==> config.mk <==
export PLATFORM = ihp-sg13g2
export DESIGN_NAME = spi_master
export DESIGN_NICKNAME = d
export VERILOG_FILES = /design/src/rtl/spi_pkg.sv /design/src/rtl/spi_sclk_gen.sv /design/src/rtl/spi_master.sv
export SDC_FILE = /design/constraint.sdc
export NUM_CORES = 1
export LEC_CHECK = 0
export ABC_AREA = 1
export BUFFER_PORTS_ARGS = -buffer_cell sg13g2_buf_4
export CORE_ASPECT_RATIO = 1.2
export CORE_MARGIN = 22
export CORE_UTILIZATION = 45
export DETAILED_ROUTE_END_ITERATION = 12
export MAX_ROUTING_LAYER = Metal4
export PLACE_DENSITY = 0.67
export SLEW_MARGIN = 10
export SYNTH_ARGS = -nofsm -noshare
export SYNTH_HDL_FRONTEND = slang
export SYNTH_SLANG_ARGS = --single-unit
==> constraint.sdc <==
create_clock -name i_Clk -period 1 [get_ports i_Clk]
set_clock_uncertainty 0.1 [all_clocks]
set_input_delay 0.2 -clock i_Clk [delete_from_list [all_inputs] [get_ports i_Clk]]
set_output_delay 0.2 -clock i_Clk [all_outputs]
set_load 0.03 [all_outputs]
==> src/rtl/spi_pkg.sv <==
// Shared definitions for the byte-oriented SPI master.
//   spi_mode_e  : SPI mode encoding (bit 1 = CPOL, bit 0 = CPHA)
//   spi_state_e : handshake/transfer state of spi_master
//   SPI_EDGES   : SCLK toggles per byte (two per bit)
//   EDGE_CNT_W  : width of the edge down-counter (holds SPI_EDGES)
//   cpol()/cpha(): split a mode into clock polarity and phase
package spi_pkg;

  typedef enum logic [1:0] {
    SPI_MODE_0 = 2'd0,
    SPI_MODE_1 = 2'd1,
    SPI_MODE_2 = 2'd2,
    SPI_MODE_3 = 2'd3
  } spi_mode_e;

  typedef enum logic {
    ST_IDLE = 1'b0,
    ST_XFER = 1'b1
  } spi_state_e;

  localparam int SPI_EDGES  = 16;
  localparam int EDGE_CNT_W = 5;

  function automatic logic cpol(input spi_mode_e mode);
    return mode[1];
  endfunction

  function automatic logic cpha(input spi_mode_e mode);
    return mode[0];
  endfunction

endpackage

==> src/rtl/spi_sclk_gen.sv <==
// SCLK generator for one byte transfer.
//   i_Clk, i_Reset : system clock, synchronous active-high reset
//   start          : one-cycle pulse that begins a 16-toggle burst
//   sclk           : registered SCLK level, idles at CPOL
//   lead / trail   : combinational strobes, high in the cycle whose rising
//                    i_Clk edge performs a leading / trailing SCLK toggle
//   done           : high together with the final (16th) toggle strobe
// Toggle k of a burst lands on the edge start+k*CLKS_PER_HALF_BIT.
module spi_sclk_gen
  import spi_pkg::*;
#(
  parameter int   CLKS_PER_HALF_BIT = 1,
  parameter logic CPOL              = 1'b0
) (
  input  logic i_Clk,
  input  logic i_Reset,
  input  logic start,
  output logic sclk,
  output logic lead,
  output logic trail,
  output logic done
);

  localparam int                    HW       = $clog2(CLKS_PER_HALF_BIT) + 1;
  localparam logic [HW-1:0]         HALF_MAX = HW'(CLKS_PER_HALF_BIT - 1);
  localparam logic [EDGE_CNT_W-1:0] EDGES    = EDGE_CNT_W'(SPI_EDGES);

  logic [HW-1:0]         half_cnt;
  logic [EDGE_CNT_W-1:0] edge_cnt;
  logic                  tick;

  // edge_cnt counts down from 16; even remaining count means odd k (leading)
  assign tick  = (edge_cnt != '0) && (half_cnt == HALF_MAX);
  assign lead  = tick && !edge_cnt[0];
  assign trail = tick && edge_cnt[0];
  assign done  = tick && (edge_cnt == EDGE_CNT_W'(1));

  always_ff @(posedge i_Clk) begin
    if (i_Reset) begin
      half_cnt <= '0;
      edge_cnt <= '0;
      sclk     <= CPOL;
    end else if (start) begin
      half_cnt <= '0;
      edge_cnt <= EDGES;
      sclk     <= CPOL;
    end else if (edge_cnt != '0) begin
      if (tick) begin
        half_cnt <= '0;
        edge_cnt <= edge_cnt - EDGE_CNT_W'(1);
        sclk     <= ~sclk;
      end else begin
        half_cnt <= half_cnt + HW'(1);
      end
    end
  end

endmodule

==> src/rtl/spi_master.sv <==
// Byte-oriented SPI master, MSB first, full duplex.
//   i_Clk, i_Reset : system clock, synchronous active-high reset
//   i_TX_Byte      : byte to send, captured when a request is accepted
//   i_TX_DV        : one-cycle request strobe
//   o_TX_Ready     : idle and able to accept a request
//   o_RX_DV        : one-cycle strobe, o_RX_Byte just updated
//   o_RX_Byte      : last received byte, held until the next completion
//   o_SPI_Clk      : SCLK, idles at CPOL
//   o_SPI_MOSI     : serial out, holds its last bit while idle
//   i_SPI_MISO     : serial in
// Parameters: SPI_MODE (0..3), CLKS_PER_HALF_BIT (>=1).
//
// state   | meaning
// --------+-----------------------------------------------------------
// ST_IDLE | ready (after first post-reset edge); accepts i_TX_DV
// ST_XFER | 16 SCLK toggles in flight; i_TX_DV ignored, not queued
module spi_master
  import spi_pkg::*;
#(
  parameter int SPI_MODE          = 0,
  parameter int CLKS_PER_HALF_BIT = 1
) (
  input  logic       i_Clk,
  input  logic       i_Reset,
  input  logic [7:0] i_TX_Byte,
  input  logic       i_TX_DV,
  output logic       o_TX_Ready,
  output logic       o_RX_DV,
  output logic [7:0] o_RX_Byte,
  output logic       o_SPI_Clk,
  output logic       o_SPI_MOSI,
  input  logic       i_SPI_MISO
);

  localparam spi_mode_e MODE = spi_mode_e'(2'(SPI_MODE));
  localparam logic      CPOL = cpol(MODE);
  localparam logic      CPHA = cpha(MODE);

  spi_state_e state;
  logic [7:0] tx_byte;
  logic [7:0] rx_shift;
  logic [7:0] rx_next;
  logic [2:0] tx_idx;
  logic       accept;
  logic       lead;
  logic       trail;
  logic       done;
  logic       drive_edge;
  logic       sample_edge;

  assign accept = (state == ST_IDLE) && o_TX_Ready && i_TX_DV;

  // CPHA=0 has bit 7 already on the wire at accept, so only trailing edges
  // 2..14 drive; the last trailing edge (16) just closes the burst.
  assign drive_edge  = CPHA ? lead  : (trail && !done);
  assign sample_edge = CPHA ? trail : lead;
  assign rx_next     = {rx_shift[6:0], i_SPI_MISO};

  spi_sclk_gen #(
    .CLKS_PER_HALF_BIT(CLKS_PER_HALF_BIT),
    .CPOL             (CPOL)
  ) u_sclk_gen (
    .i_Clk  (i_Clk),
    .i_Reset(i_Reset),
    .start  (accept),
    .sclk   (o_SPI_Clk),
    .lead   (lead),
    .trail  (trail),
    .done   (done)
  );

  always_ff @(posedge i_Clk) begin
    if (i_Reset) begin
      state      <= ST_IDLE;
      o_TX_Ready <= 1'b0;
      o_RX_DV    <= 1'b0;
      o_RX_Byte  <= '0;
      o_SPI_MOSI <= 1'b0;
      tx_byte    <= '0;
      rx_shift   <= '0;
      tx_idx     <= '0;
    end else begin
      o_RX_DV <= 1'b0;
      case (state)
        ST_IDLE: begin
          if (accept) begin
            tx_byte    <= i_TX_Byte;
            o_TX_Ready <= 1'b0;
            state      <= ST_XFER;
            if (!CPHA) begin
              o_SPI_MOSI <= i_TX_Byte[7];
              tx_idx     <= 3'd6;
            end else begin
              tx_idx <= 3'd7;
            end
          end else begin
            o_TX_Ready <= 1'b1;
          end
        end
        ST_XFER: begin
          if (drive_edge) begin
            o_SPI_MOSI <= tx_byte[tx_idx];
            tx_idx     <= tx_idx - 3'd1;
          end
          if (sample_edge) begin
            rx_shift <= rx_next;
          end
          // In CPHA=1 the final sample coincides with the last edge, so the
          // completed byte has to be taken from rx_next, not rx_shift.
          if (done) begin
            o_RX_Byte  <= sample_edge ? rx_next : rx_shift;
            o_RX_DV    <= 1'b1;
            o_TX_Ready <= 1'b1;
            state      <= ST_IDLE;
          end
        end
        default: state <= ST_IDLE;
      endcase
    end
  end

endmodule

==> flow_summary.yaml, run 1 <==
clocking:
  clock_path_buffers: 2
  cts_sinks: 38
  cts_tree: "done"
  cts_htree_levels: 3
  clkLatencyLatePin_ns: 0.22
  root_buffer: "buf_4"
  cts_buffers: 9
  clkTransAtPathRegs_ns: 0.04
  postCtsHoldBufs: 0
worst_setup_path:
  crit_chain: "nor2_2 -> nand2_2 -> nor3_2 -> buf_4 -> o21ai_1 -> a21oi_1"
  slowest_stage: "dfrbpq_2"
  cp_num_buf_inv: 1
  crit_path_end: "o_RX_Byte[4]$_SDFFE_PP0P_"
  crit_path_end_kind: "flop"
  r2r_start: "u_sclk_gen.edge_cnt[2]$_SDFFE_PP0P_"
  reg2reg_slack_ns: -0.02
  critPathKind: "flop to flop"
  slowest_delay_ns: 0.19
  cp.depth: 6
  reg2reg_depth: 6
  crit_fanout: 7
  cp_data_required_time_ns: 1.00
  r2r-end: "o_RX_Byte[4]$_SDFFE_PP0P_"
  worstSetupStartpoint: "u_sclk_gen.edge_cnt[2]$_SDFFE_PP0P_"
  start_kind: "flop"
  crit_family: "simple AND/OR/NAND/NOR gates"
  worstPathArrival_ns: 1.02
routing:
  wire_per_inst_microns: 18.3
  drt_iter0_drc: 66
  first_pass_iters: 5
  routed_wl_microns: 5630
  avgViaCountPerCell: 4.94
  vias: 1522
  drc: 0
  antenna_left: 0
synthesis:
  syn_area_per_cell_sq_um: 15.9
  synthXorXnorAreaFrac_pct: 0
  synth_seq_cells: 38
  synth_cell_type_count: 21
  synth_comb_area_leader: "compound AO/OA/AOI/OAI gates"
  synth_compound_area_share_pct: 19.2
  syn-instance-count: 207
  ys_seq_area_share_pct: 56.7
  yosys_warnings: 1
  synthMuxAreaShare_pct: 0
  synthSimpleGateAreaFrac_pct: 17.5
  netlist_area_sq_mm: 0.00328
global_routing:
  grt_max_degree: 9
  grt_pass1_vias: 1525
  gr-total-overflow: 0
  grt_pass1_wl_microns: 8910
  gr-usage-all-layers_pct: 6.77
  grt_antenna_before_repair: 0
power_and_ir_drop:
  power.leakage_nw: 188
  power.share.clock_pct: 16.7
  finalPower_mw: 4.44
  p_seq_share_pct: 55.0
  irDropWorstVdd_uv: 11200
  p_switching_mw: 1.14
  p_sw_share_pct: 25.8
  p_int_mw: 3.30
  combPwrFrac_pct: 28.3
  powerDensity_mw_per_mm2: 1020
floorplanning:
  rows: 24
  ioPinCount: 24
  initial_core_util_pct: 46.6
  die_h_microns: 138
  die_w_microns: 122
  tapCellCount: 0
  die_area_sq_mm: 0.0168
  core-area_sq_mm: 0.00705
sta:
  drv_slew: 0
  rsz0062_at_grt: "yes"
  slew_headroom_pct: 90.9
  drv_fanout: 0
  timing.fmax_mhz: 979
  hold_viol_final: 0
  finalSetupViolCount: 4
  timing.final.crit_share_pct: 102
  period_needed_ns: 1.02
  worst_pin_slew_ns: 0.228
  fin_ws_ns: -0.0219
cells_and_area:
  syn2layout_area_growth_pct: 32.9
  final_cell_mix: "buf_4 (38), tiehi (38), dfrbpq_1 (33), a21oi_1 (32), o21ai_1 (32)"
  finalNetCount: 315
  layout-drive-gt1-share_pct: 20.8
  fill_cells: 400
  diodes: 0
  final_area_sq_mm: 0.00437
  instances_no_fill: 308
status:
  outcome: "complete, but fails checks"
  violations: "negative setup slack"
placed_design:
  post-place-cells: 286
  port_buffers: 23
  placed_cell_area_sq_mm: 0.00406
  pre_cts_slack_ns: -0.0370
  hpwl_microns: 4370
  gp_congestion: 0.590
hold_path:
  hp-class: "input port to flop"
run:
  drv_cap: 0
## per-stage QoR
stage / hold slack [ns] / utilization [%] / TNS [ns]
after floorplan: 0.153 / - / -0.0374
after global placement: 0.178 / 57.6 / 0
after detailed placement: 0.179 / 57.6 / -0.127
after global routing: 0.00124 / 61.9 / -0.988
final: 0.0288 / 61.9 / -0.0516
after CTS: 0.0152 / 60.2 / -0.00525
## state kept, by name, indices dropped and copies added (netlist names)
name	cells
o_RX_Byte	8
o_RX_DV	1
o_SPI_MOSI	1
o_TX_Ready	1
rx_shift	8
state	1
tx_byte	8
tx_idx	3
u_sclk_gen.edge_cnt	5
u_sclk_gen.half_cnt	1
u_sclk_gen.sclk	1
## worst min-delay path by stage
stage | start | end | cells after the start
after floorplan | i_Reset | tx_idx[1]$_SDFFE_PP0P_ | 1
after global placement | tx_byte[4]$_SDFFE_PP0P_ | tx_byte[4]$_SDFFE_PP0P_ | 2
after detailed placement | tx_byte[4]$_SDFFE_PP0P_ | tx_byte[4]$_SDFFE_PP0P_ | 2
after CTS | i_Reset | u_sclk_gen.edge_cnt[4]$_SDFFE_PP0P_ | 2
after global routing | i_Reset | u_sclk_gen.edge_cnt[4]$_SDFFE_PP0P_ | 2
final | i_Reset | u_sclk_gen.edge_cnt[4]$_SDFFE_PP0P_ | 2
## synthesized netlist by cell type
library cell   n  share of area (%)
buf_8          1               0.72
nor2_2         3               0.99
nand3_1        8                2.2
tiehi          1               0.22
nor3_1         2               0.55
buf_4          1               0.44
buf_1          3               0.66
a21oi_2        1               0.44
buf_2          3               0.83
dfrbpq_1      38                 57
inv_1         21                3.5
nand2_2        2               0.66
nand3b_1       3                1.2
a21oi_1       36                9.9
and2_1         2               0.55
nor3_2         1               0.50
nand2_1       31                6.9
nor2_1        12                2.7
nand2b_1       5                1.4
inv_2          1               0.22
o21ai_1       32                8.8
## cells by family (layout without fill, tap and decap cells)
family | Yosys count | in the layout
compound gates | 69 | 69
buf+inv | 30 | 94
simple gates | 69 | 69
other cells | 1 | 38
flops | 38 | 38
## power by group through the flow
| stage | logic (mW) | clock network (mW) | registers (mW) |
|---|---|---|---|
| floorplan | 0.674 | 0 | 2.48 |
| detailed placement | 1.07 | 0 | 2.46 |
| global placement | 1.04 | 0 | 2.45 |
| finish | 1.26 | 0.742 | 2.44 |
| CTS | 1.08 | 0.774 | 2.43 |
| global route | 1.39 | 0.836 | 2.46 |
## what timing repair did
| action | 4_1_cts | 5_1_grt |
|---|---|---|
| endpoints found under the setup margin | 6 | 27 |
| pin swaps | 0 | 5 |
| setup buffers | 0 | 6 |
| resized for setup | 2 | 17 |
## final cells by class
class	count	area (sq um)	area share, %
flip-flops and latches	38	1870	42.9
clock buffers	14	167	3.82
inverters	22	123	2.83
clock inverters	2	10.9	0.249
repair buffers	56	689	15.8
tie cells	38	276	6.32
multi-input cells	138	1230	28.1
## layer usage
layer / track usage [%] / wire length, microns / vias up
Metal2: 13.5 / 3460 / 625
Metal4: 0 / 95 / 0
Metal1: - / - / 877
Metal5: - / 0 / -
Metal3: 6.78 / 2080 / 20
Note: power is estimated with default switching activity, not from simulation.
==> run 2: changes to the inputs <==
==> constraint.sdc (replaced) <==
create_clock -name i_Clk -period 1 [get_ports i_Clk]
set_clock_uncertainty 0.1 [all_clocks]
set_input_delay 0.1 -clock i_Clk [delete_from_list [all_inputs] [get_ports i_Clk]]
set_output_delay 0.1 -clock i_Clk [all_outputs]
set_load 0.03 [all_outputs]
==> flow_summary.yaml, run 2 (synthesized netlist as in run 1, its figures left out) <==
routing:
  avgViaCountPerCell: 5.08
  antenna_left: 0
  drc: 0
  routed_wl_microns: 5830
  vias: 1589
  drt_iter0_drc: 113
  first_pass_iters: 4
  wire_per_inst_microns: 18.6
cells_and_area:
  finalNetCount: 320
  diodes: 0
  fin_util_pct: 64.3
  fill_cells: 358
  layout-drive-gt1-share_pct: 24.3
  final_cell_mix: "tiehi (38), buf_4 (35), o21ai_1 (32), dfrbpq_1 (32), a21oi_1 (29)"
  syn2layout_area_growth_pct: 38.2
  instances_no_fill: 313
  top_regs: "o_RX_Byte: 8 flops, rx_shift: 8 flops, tx_byte: 8 flops"
  mostFrequentLayoutCell: "tiehi"
sta:
  finalSetupViolCount: 9
  tns_ns: -0.196
  timing.fmax_mhz: 966
  drv_slew: 0
  rsz0062_at_grt: "yes"
  hold_ws_ns: 0.0420
  slew_headroom_pct: 91.4
  fin_ws_ns: -0.0347
  period_needed_ns: 1.03
  worst_pin_slew_ns: 0.215
  drv_fanout: 0
  timing.final.crit_share_pct: 103
  hold_viol_final: 0
global_routing:
  gr-total-overflow: 0
  grtUsagemetal3_pct: 6.74
  grt_max_degree: 9
  grt_pass1_vias: 1557
  grt_util_metal2_pct: 14.1
  grt_antenna_before_repair: 0
  metal4_usage_pct: 0
  grt_pass1_wl_microns: 9170
  grt_busiest_layer: "Metal2"
  gr-usage-all-layers_pct: 6.94
hold_path:
  hp-class: "input port to flop"
clocking:
  clkTransAtPathRegs_ns: 0.04
  cts_tree: "done"
  cts_buffers: 9
  root_buffer: "buf_4"
  clkLatencyLatePin_ns: 0.23
  clock_path_buffers: 2
  cts_sinks: 38
  cts_htree_levels: 3
placed_design:
  hpwl_microns: 4250
  port_buffers: 23
  pre_cts_slack_ns: -0.0315
  gp_congestion: 0.588
  post-place-cells: 284
worst_setup_path:
  cp_num_buf_inv: 3
  worstSetupStartpoint: "u_sclk_gen.edge_cnt[0]$_SDFFE_PP0P_"
  crit_path_end_kind: "flop"
  crit_chain: "inv_2 -> nor2_2 -> buf_1 -> nand3_1 -> buf_2 -> nand3b_1 -> nand2_1 -> nor2_1"
  slowest_stage: "dfrbpq_2"
  crit_family: "simple AND/OR/NAND/NOR gates"
  worstPathArrival_ns: 1.04
  critPathKind: "flop to flop"
  reg2reg_slack_ns: -0.03
  cp.depth: 8
  r2r-end: "o_SPI_MOSI$_SDFFE_PP0P_"
  crit_fanout: 4
  start_kind: "flop"
  reg2reg_depth: 8
  cp_data_required_time_ns: 1.01
  slowest_delay_ns: 0.22
  r2r_start: "u_sclk_gen.edge_cnt[0]$_SDFFE_PP0P_"
  crit_path_end: "o_SPI_MOSI$_SDFFE_PP0P_"
power_and_ir_drop:
  irDropWorstVdd_uv: 11300
  power.leakage_nw: 188
  powerDensity_mw_per_mm2: 1020
floorplanning:
  die_h_microns: 138
  die_w_microns: 122
  tapCellCount: 0
  ioPinCount: 24
  core-area_sq_mm: 0.00705
  die_area_sq_mm: 0.0168
  rows: 24
  initial_core_util_pct: 46.6
status:
  violations: "negative setup slack"
  outcome: "complete, but fails checks"
run:
  drv_cap: 0
run 2: changes by cell type in the layout (fill, tap and decap cells not counted), moves of 3 or more:
cell / delta
buf_4: -3
a21oi_2: +3
nor2_1: -4
nor2_2: +4
nand2_2: +6
nand2_1: -6
a21oi_1: -3
dlygate4sd3_1: +9
run 2: through the flow:
stage | power (mW) | area, sq um
after floorplan | 3.15 | 3550
after global placement | 3.50 | 4030
after detailed placement | 3.53 | 4030
after CTS | 4.32 | 4360
after global routing | 4.86 | 4540
final | 4.62 | 4540
run 2: layout make-up:
type / count / area, sq um / area share, %
clock buffers: 14 / 167 / 3.68
clock inverters: 2 / 10.9 / 0.240
inverters: 22 / 123 / 2.72
multi-input cells: 138 / 1290 / 28.4
flip-flops and latches: 38 / 1870 / 41.3
tie cells: 38 / 276 / 6.08
repair buffers: 61 / 800 / 17.6
run 2: worst min-delay path by stage:
stage	start	to	slack (ns)	cells after the start
6_report	i_SPI_MISO	o_RX_Byte[0]$_SDFFE_PP0P_	0.04	3
3_5_place_dp	i_Reset	tx_idx[1]$_SDFFE_PP0P_	0.15	2
4_1_cts	i_SPI_MISO	o_RX_Byte[0]$_SDFFE_PP0P_	0.03	3
3_3_place_gp	i_Reset	u_sclk_gen.edge_cnt[4]$_SDFFE_PP0P_	0.15	2
5_1_grt	i_SPI_MISO	o_RX_Byte[0]$_SDFFE_PP0P_	0.04	3
2_1_floorplan	i_Reset	tx_idx[1]$_SDFFE_PP0P_	0.05	1
run 2: where the power goes:
group	switching [mW]	internal (mW)	total [mW]
combinational	0.759	0.655	1.41
clock	0.362	0.392	0.754
sequential	0.0988	2.35	2.45
total	1.22	3.40	4.62
run 2: timing repair:
item                                    in CTS  in global routing
endpoints found under the hold margin       12                  0
gates resized for setup                      2                 31
pin swaps                                    0                  5
hold buffers                                 9                  0
endpoints found under the setup margin       5                 30
setup buffers                                0                  4
run 2: metal layers:
metal | up-vias | wire, microns
Metal1 | 886 | -
Metal3 | 25 | 2220
Metal2 | 678 | 3500
Metal4 | 0 | 115
Metal5 | - | 0
run 2: worst register-to-register path: stages, from the launching register on:
cell and delay, ns:
dfrbpq_2 0.22, inv_2 0.04, nor2_2 0.05, buf_1 0.08, nand3_1 0.14, buf_2 0.14, nand3b_1 0.05, nand2_1 0.05
nor2_1 0.05
